$ cat config.mk
export PLATFORM = ihp-sg13g2
export DESIGN_NAME = clock_en_ctrl
export DESIGN_NICKNAME = d
export VERILOG_FILES = /design/src/rtl/clock_en_ctrl_pkg.sv /design/src/rtl/clock_en_ctrl_btn_sync_edge.sv /design/src/rtl/clock_en_ctrl.sv
export SDC_FILE = /design/constraint.sdc
export NUM_CORES = 1
export LEC_CHECK = 0
export BUFFER_PORTS_ARGS = -buffer_cell sg13g2_buf_2
export CAP_MARGIN = 5
export CORE_UTILIZATION = 37
export CTS_CLUSTER_DIAMETER = 200
export DETAILED_ROUTE_END_ITERATION = 10
export PLACE_DENSITY_LB_ADDON = 0.15
export RECOVER_POWER = 50
export SLEW_MARGIN = 20
export SYNTH_ARGS = -nofsm -noshare
export SYNTH_HDL_FRONTEND = slang
export SYNTH_HIERARCHICAL = 1
export SYNTH_SLANG_ARGS = --single-unit
$ cat constraint.sdc
create_clock -name clk -period 1.2 [get_ports clk]
set_input_delay 0.12 -clock clk [delete_from_list [all_inputs] [get_ports clk]]
set_output_delay 0.12 -clock clk [all_outputs]
set_load 0.02 [all_outputs]
$ cat src/rtl/clock_en_ctrl_pkg.sv
`default_nettype none
// ------------------------------------------------------------------
// Package : clk_ctrl_pkg
// Shared state encoding and constants for clock_en_ctrl.  Rev 1.0
// ------------------------------------------------------------------
package clk_ctrl_pkg;

  typedef enum logic {PAUSE = 1'b0, RUN = 1'b1} clk_state_t;

  localparam int SYNC_STAGES = 2;

  localparam logic [0:0] c_ST_PAUSE = 1'(PAUSE);
  localparam logic [0:0] c_ST_RUN   = 1'(RUN);

  function automatic int max_int(input int a, input int b);
    return (a > b) ? a : b;
  endfunction

endpackage
`default_nettype wire

$ cat src/rtl/clock_en_ctrl_btn_sync_edge.sv
`default_nettype none
// ------------------------------------------------------------------
// Module : btn_sync_edge
// Button synchronizer, rising-edge pulse and tick-based auto-repeat. Rev 1.0
// ------------------------------------------------------------------
module btn_sync_edge
  import clk_ctrl_pkg::*;
#(
  parameter int REPEAT_DLY  = 8,
  parameter int REPEAT_RATE = 2
) (
  input  logic clk,
  input  logic rst,
  input  logic btn,
  input  logic tick,
  input  logic enable,
  output logic pulse,
  output logic held
);

  localparam int c_CNT_W = $clog2(max_int(REPEAT_DLY, REPEAT_RATE) + 1);
  localparam logic [c_CNT_W-1:0] c_DLY_LAST  = c_CNT_W'(REPEAT_DLY - 1);
  localparam logic [c_CNT_W-1:0] c_RATE_LAST = c_CNT_W'(REPEAT_RATE - 1);

  logic [SYNC_STAGES-1:0] r_sync;
  logic                   r_prev;
  logic                   r_armed;
  logic                   r_rep_mode;
  logic [c_CNT_W-1:0]     r_cnt;
  logic                   r_pulse;

  logic w_level;
  logic w_rise;
  logic w_active;
  logic w_rep_hit;

  assign w_level  = r_sync[SYNC_STAGES-1];
  assign w_rise   = w_level & ~r_prev;
  // Only a press that began while enabled may auto-repeat.
  assign w_active = enable & w_level & r_armed;
  assign w_rep_hit = w_active & tick &
                     (r_rep_mode ? (r_cnt == c_RATE_LAST) : (r_cnt == c_DLY_LAST));

  always_ff @(posedge clk) begin
    if (rst) begin
      r_sync     <= '0;
      r_prev     <= 1'b0;
      r_armed    <= 1'b0;
      r_rep_mode <= 1'b0;
      r_cnt      <= '0;
      r_pulse    <= 1'b0;
    end else begin
      r_sync  <= {r_sync[SYNC_STAGES-2:0], btn};
      r_prev  <= w_level;
      r_pulse <= (enable & w_rise) | w_rep_hit;
      if (!enable || !w_level) begin
        r_armed    <= 1'b0;
        r_rep_mode <= 1'b0;
        r_cnt      <= '0;
      end else if (w_rise) begin
        r_armed    <= 1'b1;
        r_rep_mode <= 1'b0;
        r_cnt      <= '0;
      end else if (r_armed && tick) begin
        if (w_rep_hit) begin
          r_rep_mode <= 1'b1;
          r_cnt      <= '0;
        end else begin
          r_cnt <= r_cnt + 1'b1;
        end
      end
    end
  end

  assign pulse = r_pulse;
  assign held  = w_level;

endmodule
`default_nettype wire

$ cat src/rtl/clock_en_ctrl.sv
`default_nettype none
// ------------------------------------------------------------------
// Module : clock_en_ctrl
// Tick prescaler, RUN/PAUSE FSM and enable muxing for time counters. Rev 1.0
// ------------------------------------------------------------------
module clock_en_ctrl
  import clk_ctrl_pkg::*;
#(
  parameter int TICK_DIV    = 100,
  parameter int REPEAT_DLY  = 8,
  parameter int REPEAT_RATE = 2
) (
  input  logic clk,
  input  logic rst,
  input  logic run,
  input  logic set_min_btn,
  input  logic set_hr_btn,
  input  logic sec_z,
  input  logic min_z,
  output logic tick,
  output logic sec_en,
  output logic min_en,
  output logic hr_en,
  output logic running
);

  localparam int c_PW = $clog2(TICK_DIV);
  localparam logic [c_PW-1:0] c_PRE_LAST = c_PW'(TICK_DIV - 1);

  logic [c_PW-1:0]        r_presc;
  logic                   r_tick;
  logic [SYNC_STAGES-1:0] r_run_sync;
  logic [0:0]             r_state;
  logic [0:0]             w_state_nxt;
  logic                   r_both_lock;

  logic w_run_s;
  logic w_pause;
  logic w_enter_run;
  logic w_both;
  logic w_btn_en;
  logic w_min_pulse;
  logic w_hr_pulse;
  logic w_min_held;
  logic w_hr_held;

  assign w_run_s     = r_run_sync[SYNC_STAGES-1];
  assign w_pause     = (r_state == c_ST_PAUSE);
  assign w_enter_run = w_pause & w_run_s;

  always_ff @(posedge clk) begin
    if (rst) begin
      r_run_sync <= '0;
    end else begin
      r_run_sync <= {r_run_sync[SYNC_STAGES-2:0], run};
    end
  end

  // Restart the prescaler on entering RUN so the first second is full length.
  always_ff @(posedge clk) begin
    if (rst || w_enter_run) begin
      r_presc <= '0;
      r_tick  <= 1'b0;
    end else begin
      r_tick  <= (r_presc == c_PRE_LAST);
      r_presc <= (r_presc == c_PRE_LAST) ? '0 : r_presc + 1'b1;
    end
  end

  always_comb begin
    w_state_nxt = r_state;
    case (r_state)
      c_ST_PAUSE: if (w_run_s)  w_state_nxt = c_ST_RUN;
      c_ST_RUN:   if (!w_run_s) w_state_nxt = c_ST_PAUSE;
      default:    w_state_nxt = c_ST_PAUSE;
    endcase
  end

  always_ff @(posedge clk) begin
    if (rst) begin
      r_state <= c_ST_PAUSE;
    end else begin
      r_state <= w_state_nxt;
    end
  end

  // Once both buttons are seen together, stay locked until both are released.
  assign w_both = w_min_held & w_hr_held;

  always_ff @(posedge clk) begin
    if (rst) begin
      r_both_lock <= 1'b0;
    end else if (w_both) begin
      r_both_lock <= 1'b1;
    end else if (!w_min_held && !w_hr_held) begin
      r_both_lock <= 1'b0;
    end
  end

  assign w_btn_en = w_pause & ~w_both & ~r_both_lock;

  btn_sync_edge #(
    .REPEAT_DLY  (REPEAT_DLY),
    .REPEAT_RATE (REPEAT_RATE)
  ) u_min_btn (
    .clk    (clk),
    .rst    (rst),
    .btn    (set_min_btn),
    .tick   (r_tick),
    .enable (w_btn_en),
    .pulse  (w_min_pulse),
    .held   (w_min_held)
  );

  btn_sync_edge #(
    .REPEAT_DLY  (REPEAT_DLY),
    .REPEAT_RATE (REPEAT_RATE)
  ) u_hr_btn (
    .clk    (clk),
    .rst    (rst),
    .btn    (set_hr_btn),
    .tick   (r_tick),
    .enable (w_btn_en),
    .pulse  (w_hr_pulse),
    .held   (w_hr_held)
  );

  assign tick    = r_tick;
  assign running = ~w_pause;
  assign sec_en  = ~w_pause & r_tick;
  assign min_en  = w_pause ? w_min_pulse : (r_tick & sec_z);
  assign hr_en   = w_pause ? w_hr_pulse  : (r_tick & sec_z & min_z);

endmodule
`default_nettype wire

======== After elaboration in Yosys (flattened, before gate mapping) ========
Cells that the tools add are included.
storage, ports and cells
  register bits after elaboration ......... 32
  input port bits ......................... 7
operators by class
  add/sub/neg operators ................... 3
  equality and inequality tests ........... 5
  multiplexer cells ....................... 9
  bitwise gates (word level) .............. 26
  reduce and logical (&&, ||, !) cells .... 17
operators with widths
  kind                                           number
  AND 1 bit                                      19
  adder 4 x 1 -> 4 bit, second input constant    2
  == test 4 x 1 -> 1 bit, second input constant  2
  == test 4 x 3 -> 1 bit, second input constant  2
  two-way mux 4 bit                              2
  adder 7 x 1 -> 7 bit, second input constant    1
  == test 7 bit, second input constant           1
  two-way mux 1 bit                              7
  OR reduction 2 bit                             3
  OR reduction 3 bit                             2
  inverter 1 bit                                 5
  AND reduction 2 bit                            2
  logical AND 1 bit                              3
  logical NOT 1 bit                              3
  logical OR 1 bit                               3
  bitwise OR 1 bit                               2
  nonzero test 2 bit                             1

======== Depth between registers and ports, before layout ========
Gate-level depths: netlist of the first run.
  depth after elaboration ................. 9
  gate-level depth with buffers ........... 6

======== Cells and area by module ========
The synthesis of the first run kept the hierarchy.
by module, submodules not included
  module         times used  cells each  area an instance (sq um)
  btn_sync_edge  2           47          825.6
  clock_en_ctrl  1           57          1017.9

======== Worst setup path before layout of the first run ========
Ideal clock, no wire load.
  path kind ............................... reg-to-reg
  start ................................... reg r_state
  end ..................................... reg u_min_btn.r_cnt[1]
  library setup time ...................... 0.124 ns
  data arrival time ....................... 0.825 ns
  path slack .............................. 0.250 ns
  cell stages (with the launch flop) ...... 7
  cells stage by stage .................... dfrbpq_1 > nor2_1 > and2_1 > nand2_2 > or2_1 > or2_1 > a21oi_1
on the way
  longest elaborated chain between the ends .. 8
  elaborated cells on any way between the ends .. 11
RTL lines
  what                       line                               source
  start: declaration         clock_en_ctrl.sv:33                logic [0:0] r_state;
  start signal: assignment   clock_en_ctrl.sv:81                r_state <= c_ST_PAUSE;
  start signal: assignment   clock_en_ctrl.sv:83                r_state <= w_state_nxt;
  inverter 1 bit *           --
  AND 1 bit * (2 in series)  clock_en_ctrl.sv:100               assign w_btn_en = w_pause & ~w_both & ~r_both_lock;
  via w_btn_en               clock_en_ctrl.sv:41                logic w_btn_en;
  AND 1 bit (2 in series)    clock_en_ctrl_btn_sync_edge.sv:40  assign w_active = enable & w_level & r_armed;
  AND 1 bit (2 in series)    clock_en_ctrl_btn_sync_edge.sv:41  assign w_rep_hit = w_active & tick &
  two-way mux 4 bit          clock_en_ctrl_btn_sync_edge.sv:65  if (w_rep_hit) begin
  end signal: assignment     clock_en_ctrl_btn_sync_edge.sv:69  r_cnt <= r_cnt + 1'b1;
  end: declaration           clock_en_ctrl_btn_sync_edge.sv:29  logic [c_CNT_W-1:0] r_cnt;
The timed path passes the listed nets; every way through them passes the cells marked *.
A chain may end at the register's enable or synchronous reset.

======== Final worst setup path of the first run ========
  start ................................... reg r_tick (netlist: tick)
  end ..................................... out hr_en
on the way
  longest elaborated chain between the ends .. 3
RTL lines
  what                      line                  source
  start: declaration        clock_en_ctrl.sv:31   logic r_tick;
  start signal: assignment  clock_en_ctrl.sv:65   r_tick <= (r_presc == c_PRE_LAST);
  AND 1 bit (2 in series)   clock_en_ctrl.sv:132  assign hr_en = w_pause ? w_hr_pulse : (r_tick & sec_z & min_z);
  two-way mux 1 bit         clock_en_ctrl.sv:132
  end: declaration          clock_en_ctrl.sv:23   output logic hr_en,
No other way between the ends.

==> impl_metrics.env, run 1 <==
export IMPL_rsz0062_at_grt="no"
export IMPL_finalWorstPathRequiredPeriod_ns=1.04
export IMPL_finalClockSkew_ns=0.00282
export IMPL_vdd_drop_max_mv=3.46
export IMPL_status="completed"
export IMPL_post_synth_top_count_cell="dfrbpq_1"
export IMPL_crit_path_max_fanout=6
export IMPL_critPathTopFamily="buffers and inverters"
export IMPL_die_height_um=120
export IMPL_synthTopCellsByCount="32 x dfrbpq_1, 19 x nor2_1, 13 x inv_1"
export IMPL_min_path_type="in -> reg"
export IMPL_ys_types=26
export IMPL_final_setup_viol_count=0
export IMPL_cp_num_cells=4
export IMPL_place_port_buffers=11
export IMPL_cts_max_path_buffers=2
export IMPL_hold_slack_ns=0.0515
export IMPL_final_min_period_over_clock_period_pct=86.4
export IMPL_cts_root_buf="buf_4"
export IMPL_syn_to_final_growth_pct=16.9
export IMPL_setup_slack_reg_to_reg_ns=0.18
export IMPL_share_of_final_layout_standard_cells_stronger_than_drive_strength_1_pct=10.9
export IMPL_place_detailed_hpwl_um=2660
export IMPL_pins_over_their_fanout_limit=0
export IMPL_clk_transition_reported_paths_ns=0.04
export IMPL_antenna_violating_nets_post_route=0
export IMPL_grt_first_pass_wirelength_um=5820
export IMPL_wirelength_um=3460
export IMPL_final_setup_tns_ns=0
export IMPL_yosys_warnings=5
export IMPL_crit_arrival_ns=0.92
export IMPL_ys_top_cells_by_area="dfrbpq_1 59%, nor2_1 5.2%, nor2b_1 3.4%, a21oi_1 3.1%, inv_1 2.7%"
export IMPL_insertedDiodeCount=0
export IMPL_clk_insertion_delay_late_ns=0.22
export IMPL_cts_post_setup_buffers_inserted=0
export IMPL_routedWlPerCell_um=17.1
export IMPL_detail_route_first_pass_iterations=4
export IMPL_worst_r2r_cell_count=6
export IMPL_hold_viol_final=0
export IMPL_grt_total_usage_pct=3.88
export IMPL_ys_flop_type="dfrbpq_1"
export IMPL_cts_num_sinks=32
export IMPL_post_synthesis_cells=151
export IMPL_seq_total_area_yosys_pct=58.7
export IMPL_syn_mean_instance_area_um2=17.7
export IMPL_cp_slowest_cell="dfrbpq_1"
export IMPL_design_final_nets=211
export IMPL_core_area_um2=7030
export IMPL_finalWeightedCongestion=0.459
export IMPL_power_leakage_nw=252
export IMPL_num_rows=22
export IMPL_number_of_gates_resized_after_cts=0
export IMPL_initial_utilization_pct=38.0
export IMPL_die_w_um=120
export IMPL_vias_per_cell=5.19
export IMPL_timing_critical_path_cells="buf_1 -> nand4_1 -> o21ai_1 -> buf_2"
export IMPL_fmax_ghz=0.965
export IMPL_via_count_of_the_first_global_routing_pass=1079
export IMPL_tritoncts="done"
export IMPL_synth_top_cell_by_area="dfrbpq_1"
export IMPL_crit_path_end_kind="output port"
export IMPL_grt_max_degree=9
export IMPL_number_of_antenna_violations_at_the_first_check_in_global_routing=0
export IMPL_maxCapViolations=0
export IMPL_worst_slew_pin_transition_ns=0.195
export IMPL_crit_path_start_kind="flip-flop"
export IMPL_ys_seq_elements=32
export IMPL_grt_remaining_overflow=0
export IMPL_crit_buf_inv=2
export IMPL_synthesis_area_um2=2670
export IMPL_vias=1049
export IMPL_top_level_ports=12
export IMPL_worst_path_max_stage_delay_ns=0.25
export IMPL_floorplan_tapcells=0
export IMPL_filler_cell_count=446
export IMPL_slew_violations=0
export IMPL_post_synth_top_area_fraction_pct=58.7
export IMPL_p_per_area_nw_per_um2=654
export IMPL_depth_of_the_worst_hold_timing_path=2
export IMPL_cts_made_buffers=9
export IMPL_drc_errors=0
export IMPL_dieArea_um2=14400
export IMPL_cts_hold_fix_buffers=0
export IMPL_h_tree_depth=3
export IMPL_worst_slew_margin_rel_pct=92.2
export IMPL_criticalPathCategory="reg -> out"
export IMPL_cp_data_required_time_ns=1.08
export IMPL_drt_initial_drc_count=45
## through the flow
stage / worst slack (ns) / area, um^2 / util [%] / std cells / total power (W)
2_1_floorplan: 0.250 / 2880 / - / 180 / 0.00153
3_3_place_gp: 0.197 / 3000 / 42.6 / 193 / 0.00154
3_5_place_dp: 0.183 / 3000 / 42.6 / 193 / 0.00155
4_1_cts: 0.137 / 3130 / 44.5 / 202 / 0.00206
5_1_grt: 0.0481 / 3120 / 44.4 / 202 / 0.00212
6_report: 0.163 / 3120 / 44.4 / 202 / 0.00204
## report_power, final
part	switching (W)	internal [W]
logic	0.0000309	0.0000207
clock network	0.000236	0.000273
registers	0.0000114	0.00147
## layout make-up
cell class	instances	area [um^2]	share of cell area [%]
clock buffers	9	131	4.19
inverters	13	70.8	2.27
multi-input cells	102	1000	32.1
flip-flops and latches	32	1570	50.3
tie cells	32	232	7.45
repair buffers	14	118	3.78
## final timing paths
check                                   startpoint                   to
worst min register to register  u_hr_btn/r_sync[0]   u_hr_btn/r_sync[1]
worst max-delay path                          tick                hr_en
worst min-delay path                   set_min_btn  u_min_btn/r_sync[0]
worst max register to register             r_state  u_hr_btn/r_rep_mode
## cells in the final DEF (no fill, tap or decap), types with 4 or more instances in the layout
cell	instances
buf_4	9
nor3_1	5
nor2b_1	10
nor2_1	19
nand2_1	6
buf_2	9
xnor2_1	4
xor2_1	4
tiehi	32
buf_1	5
dfrbpq_1	32
nand2b_1	4
or2_1	4
nand4_1	4
inv_1	13
nand3_1	6
a21oi_1	9
o21ai_1	7
## routing by layer
layer / global-route usage [%] / wire (um) / vias up
Metal5: 0 / 0 / -
Metal4: 0 / 37 / 0
Metal3: 6.18 / 1540 / 10
Metal2: 9.75 / 1880 / 444
Metal1: - / - / 595
## kinds of logic after synthesis
logic type | count (synthesis) | share of synthesized area (%)
multiplexers | 2 | 1.36
XOR/XNOR | 8 | 4.35
AND/OR/NAND/NOR | 71 | 23.9
other | 3 | 0.816
flip-flops | 32 | 58.7
AO/OA/AOI/OAI | 21 | 7.95
buffers and inverters | 14 | 2.92
## flip-flops by register name, indices dropped and copies added (netlist names)
register / flops
u_hr_btn/r_armed: 1
r_both_lock: 1
r_presc: 7
u_hr_btn/r_rep_mode: 1
u_min_btn/r_armed: 1
u_min_btn/r_sync: 2
r_state: 1
u_hr_btn/r_sync: 2
u_min_btn/r_rep_mode: 1
u_hr_btn/r_prev: 1
r_run_sync: 2
u_min_btn/pulse: 1
u_hr_btn/r_cnt: 4
u_min_btn/r_prev: 1
tick: 1
u_min_btn/r_cnt: 4
u_hr_btn/pulse: 1
No activity file was read; power rests on OpenSTA's default activity.
==> run 2: changes to the inputs <==
- clock period: 1.2 -> 1.1 ns (I/O delays scaled with it)
==> impl_metrics.env, run 2 (synthesis gave the netlist of run 1 again) <==
export IMPL_top_level_ports=12
export IMPL_detail_route_first_pass_iterations=4
export IMPL_cp_data_required_time_ns=1.19
export IMPL_vias_per_cell=5.22
export IMPL_pre_cts_slack_ns=0.130
export IMPL_top_flop_regs="r_presc (7), u_hr_btn/r_cnt (4), u_min_btn/r_cnt (4)"
export IMPL_floorplan_tapcells=0
export IMPL_crit_path_max_fanout=5
export IMPL_p_per_area_nw_per_um2=713
export IMPL_insertedDiodeCount=0
export IMPL_clk_insertion_delay_late_ns=0.22
export IMPL_h_tree_depth=3
export IMPL_design_final_nets=211
export IMPL_number_of_antenna_violations_at_the_first_check_in_global_routing=0
export IMPL_setup_slack_reg_to_reg_ns=0.10
export IMPL_critical_path_most_common_cell="or2_1"
export IMPL_cts_hold_fix_buffers=0
export IMPL_metal3_length_um=1560
export IMPL_final_setup_tns_ns=0
export IMPL_worst_path_max_stage_delay_ns=0.19
export IMPL_share_of_final_layout_standard_cells_stronger_than_drive_strength_1_pct=11.4
export IMPL_grt_total_usage_pct=3.95
export IMPL_criticalPathCategory="reg -> reg"
export IMPL_vias=1055
export IMPL_dieArea_um2=14400
export IMPL_critical_path_reg2reg_endpoint="u_min_btn/r_cnt[1]"
export IMPL_grt_remaining_overflow=0
export IMPL_power_leakage_nw=251
export IMPL_filler_cell_count=440
export IMPL_finalWorstPathRequiredPeriod_ns=1.00
export IMPL_drt_initial_drc_count=36
export IMPL_cts_root_buf="buf_4"
export IMPL_antenna_violating_nets_post_route=0
export IMPL_largest_register_ffs=7
export IMPL_finalClockSkew_ns=0.00182
export IMPL_clk_transition_reported_paths_ns=0.04
export IMPL_place_port_buffers=11
export IMPL_crit_path_start_kind="flip-flop"
export IMPL_final_min_period_over_clock_period_pct=90.9
export IMPL_cp_slowest_cell="dfrbpq_1"
export IMPL_worst_slew_pin_transition_ns=0.208
export IMPL_wirelength_um=3580
export IMPL_hold_end="r_run_sync[0]"
export IMPL_maxCapViolations=0
export IMPL_hold_path_startpoint="run"
export IMPL_crit_arrival_ns=1.09
export IMPL_metal2_length_um=1970
export IMPL_finalWeightedCongestion=0.459
export IMPL_critPathTopFamily="simple AND/OR/NAND/NOR gates"
export IMPL_cts_max_path_buffers=2
export IMPL_grt_max_degree=9
export IMPL_detailroute_wirelength_metal4_um=54
export IMPL_timing_rr_start="r_both_lock"
export IMPL_die_height_um=120
export IMPL_min_path_type="in -> reg"
export IMPL_pins_over_their_fanout_limit=0
export IMPL_final_critical_path_setup_slack_ns=0.100
export IMPL_register_ranked_first_by_flip_flop_count="r_presc"
export IMPL_final_setup_viol_count=0
export IMPL_vdd_drop_max_mv=3.52
export IMPL_syn_to_final_growth_pct=16.9
export IMPL_place_detailed_hpwl_um=2710
export IMPL_depth_of_the_worst_hold_timing_path=2
export IMPL_via_count_of_the_first_global_routing_pass=1045
export IMPL_core_area_um2=7030
export IMPL_initial_utilization_pct=38.0
export IMPL_cts_num_sinks=32
export IMPL_fmax_ghz=1.00
export IMPL_cts_made_buffers=9
export IMPL_worst_slew_margin_rel_pct=91.7
export IMPL_crit_buf_inv=0
export IMPL_worst_r2r_cell_count=6
export IMPL_grt_first_pass_wirelength_um=5940
export IMPL_num_rows=22
export IMPL_most_frequent_cells_in_the_layout="32 x dfrbpq_1, 32 x tiehi, 19 x nor2_1"
export IMPL_hold_viol_final=0
export IMPL_slew_violations=0
export IMPL_tritoncts="done"
export IMPL_cts_post_setup_buffers_inserted=0
export IMPL_timing_critical_path_cells="nor2_1 -> and2_1 -> nand2_1 -> or2_1 -> or2_1 -> a21oi_1"
export IMPL_crit_path_end_kind="flip-flop"
export IMPL_number_of_gates_resized_after_cts=0
export IMPL_routedWlPerCell_um=17.7
export IMPL_drc_errors=0
export IMPL_rsz0062_at_grt="no"
export IMPL_die_w_um=120
export IMPL_finalPower_w=0.00223
export IMPL_status="completed"
## run 2: cell count changes in the layout (fill, tap and decap cells not counted)
cell	change
and4_2	+1
buf_1	-1
nand2_1	+1
and4_1	-1
nand2_2	-1
buf_2	+1
## run 2: per-layer routing
layer	vias up	part of all wire [%]	track usage (%)
Metal4	0	1.5	0
Metal2	452	55	10.5
Metal5	-	0	0
Metal1	597	-	-
Metal3	6	44	5.88
## run 2: how the worst max path moves through the flow
stage	start	end	slack [ns]	cells after the start
2_1_floorplan	r_state	u_min_btn/r_cnt[1]	0.15	6
3_3_place_gp	u_min_btn/r_sync[1]	u_hr_btn/r_cnt[1]	0.16	6
3_5_place_dp	u_min_btn/r_sync[1]	u_hr_btn/r_cnt[2]	0.13	6
4_1_cts	tick	hr_en	0.1	4
5_1_grt	tick	hr_en	0.02	4
6_report	r_both_lock	u_min_btn/r_cnt[1]	0.10	6
## run 2: cell type report
cell class / instances / area [um^2] / share of cell area (%)
clock buffer: 9 / 131 / 4.19
inverter: 13 / 70.8 / 2.27
multi-input combinational: 102 / 998 / 32.0
sequential: 32 / 1570 / 50.3
tie: 32 / 232 / 7.45
timing repair buffer: 14 / 120 / 3.84
## run 2: power by group
part           switching (W)  internal (W)  total [W]
clock network       0.000258      0.000298   0.000557
registers          0.0000119       0.00160    0.00161
logic              0.0000343     0.0000218  0.0000561
total               0.000304       0.00192    0.00223
## run 2: metrics by stage
stage               hold WS [ns]  instances  utilization (%)  area, um^2
floorplan                  0.163        180                -        2880
CTS                       0.0318        202             44.5        3130
global route              0.0223        202             44.4        3120
finish                    0.0423        202             44.4        3120
detailed placement         0.255        193             42.6        3000
global placement           0.250        193             42.6        3000
## run 2: worst register-to-register path: stages (launching register included)
cell and delay [ns]:
dfrbpq_1 0.19, nor2_1 0.07, and2_1 0.11, nand2_1 0.11, or2_1 0.15, or2_1 0.16, a21oi_1 0.08
==> run 3: changes to the inputs <==
- GPL_TIMING_DRIVEN: not set -> 0
==> impl_metrics.env, run 3 (synthesis gave the netlist of run 1 again) <==
export IMPL_status="completed"
export IMPL_insertedDiodeCount=0
export IMPL_place_port_buffers=11
export IMPL_die_w_um=120
export IMPL_antenna_violating_nets_post_route=0
export IMPL_floorplan_tapcells=0
export IMPL_core_area_um2=7030
export IMPL_cts_root_buf="buf_4"
export IMPL_dieArea_um2=14400
export IMPL_grt_total_usage_pct=3.76
export IMPL_critical_path_most_common_cell="or2_1"
export IMPL_final_setup_tns_ns=0
export IMPL_fmax_ghz=1.01
export IMPL_design_area_um2=3130
export IMPL_finalPower_w=0.00223
export IMPL_pins_over_their_fanout_limit=0
export IMPL_vdd_drop_max_mv=4.16
export IMPL_crit_path_max_fanout=8
export IMPL_top_level_ports=12
export IMPL_vias_per_cell=5.22
export IMPL_filler_cell_count=435
export IMPL_clkPwrFrac_pct=25.0
export IMPL_num_rows=22
export IMPL_pre_cts_slack_ns=0.0421
export IMPL_final_critical_path_setup_slack_ns=0.112
export IMPL_worst_slew_margin_rel_pct=91.6
export IMPL_criticalPathCategory="reg -> reg"
export IMPL_timing_critical_path_cells="nor2_1 -> and2_1 -> nand2_2 -> or2_1 -> or2_1 -> a21oi_1"
export IMPL_crit_arrival_ns=1.08
export IMPL_grt_remaining_overflow=0
export IMPL_register_ranked_first_by_flip_flop_count="r_presc"
export IMPL_number_of_gates_resized_after_cts=0
export IMPL_pwr_share_seq_pct=72.4
export IMPL_power_leakage_nw=250
export IMPL_detail_route_first_pass_iterations=4
export IMPL_p_per_area_nw_per_um2=712
export IMPL_p_int_w=0.00192
export IMPL_vias=1059
export IMPL_tritoncts="done"
export IMPL_wirelength_um=3410
export IMPL_min_path_type="in -> reg"
export IMPL_placement_cell_area_um2=3000
export IMPL_crit_path_start_kind="flip-flop"
export IMPL_initial_utilization_pct=38.0
export IMPL_grt_first_pass_wirelength_um=5720
export IMPL_cts_made_buffers=9
export IMPL_cp_data_required_time_ns=1.19
export IMPL_syn_to_final_growth_pct=17.3
export IMPL_cts_num_sinks=32
export IMPL_most_frequent_cells_in_the_layout="32 x tiehi, 31 x dfrbpq_1, 19 x nor2_1"
export IMPL_maxCapViolations=0
export IMPL_finalClockSkew_ns=0.00341
export IMPL_largest_register_ffs=7
export IMPL_design_final_nets=212
export IMPL_finalWorstPathRequiredPeriod_ns=0.988
export IMPL_die_height_um=120
export IMPL_netSwitchingFraction_pct=13.7
export IMPL_cts_max_path_buffers=2
export IMPL_place_detailed_hpwl_um=2520
export IMPL_final_common_cell="tiehi"
export IMPL_routedWlPerCell_um=16.8
export IMPL_via_count_of_the_first_global_routing_pass=1077
export IMPL_crit_path_end_kind="flip-flop"
export IMPL_clk_insertion_delay_late_ns=0.22
export IMPL_drc_errors=0
export IMPL_hold_viol_final=0
export IMPL_slew_violations=0
export IMPL_power_share_combinational_pct=2.5
export IMPL_cts_hold_fix_buffers=0
export IMPL_top_flop_regs="r_presc (7), u_hr_btn/r_cnt (4), u_min_btn/r_cnt (4)"
export IMPL_worst_slew_pin_transition_ns=0.210
export IMPL_grt_max_degree=9
export IMPL_final_setup_viol_count=0
export IMPL_clk_transition_reported_paths_ns=0.04
export IMPL_rsz0062_at_grt="no"
export IMPL_number_of_antenna_violations_at_the_first_check_in_global_routing=0
export IMPL_cts_post_setup_buffers_inserted=0
export IMPL_net_switching_power_w=0.000306
export IMPL_share_of_final_layout_standard_cells_stronger_than_drive_strength_1_pct=11.8
export IMPL_final_min_period_over_clock_period_pct=89.8
export IMPL_drt_initial_drc_count=41
export IMPL_h_tree_depth=3
export IMPL_worst_path_max_stage_delay_ns=0.22
export IMPL_cp_slowest_cell="dfrbpq_2"
export IMPL_finalWeightedCongestion=0.466
run 3: critical path, delay by kind of cell, from the launching register on:
kind,cells,cell delay [ns]
and+or+nand+nor,5,0.57
DFF,1,0.22
AOI/OAI and AO/OA,1,0.08
run 3: path summary, 6_finish.rpt:
| kind | start | to | slack, ns | cells past startpoint |
|---|---|---|---|---|
| min | set_min_btn | u_min_btn/r_sync[0] | 0.04 | 2 |
| max | r_state | u_hr_btn/r_cnt[1] | 0.11 | 6 |
| max reg2reg | r_state | u_hr_btn/r_cnt[1] | 0.11 | 6 |
| min reg2reg | u_min_btn/r_sync[0] | u_min_btn/r_sync[1] | 0.26 | 1 |
run 3: final cells by class:
class	instances	area, um^2	area share, %
repair buffers	14	120	3.83
tie cells	32	232	7.42
clock buffers	9	131	4.17
plain buffers	1	7.26	0.232
multi-input cells	102	1000	31.9
flip-flops and latches	32	1570	50.1
inverters	13	70.8	2.26
run 3: power groups by stage:
stage	registers, W	logic, W	clock network, W
6_report	0.00161	0.0000565	0.000558
5_1_grt	0.00161	0.0000636	0.000639
4_1_cts	0.00161	0.0000562	0.000590
3_5_place_dp	0.00163	0.0000560	0
3_3_place_gp	0.00163	0.0000528	0
2_1_floorplan	0.00163	0.0000368	0
run 3: per-stage QoR:
stage	std cells	util [%]	hold WS, ns
after floorplan	180	-	0.163
after global placement	191	42.4	0.248
after detailed placement	194	42.7	0.250
after CTS	203	44.6	0.0320
after global routing	203	44.6	0.0151
final	203	44.6	0.0429
run 3: metal layers:
metal / up-vias / track usage (%) / wire length (um)
Metal1: 601 / - / -
Metal2: 454 / 9.45 / 1790
Metal3: 4 / 5.98 / 1580
Metal4: 0 / 0 / 36
Metal5: - / 0 / 0
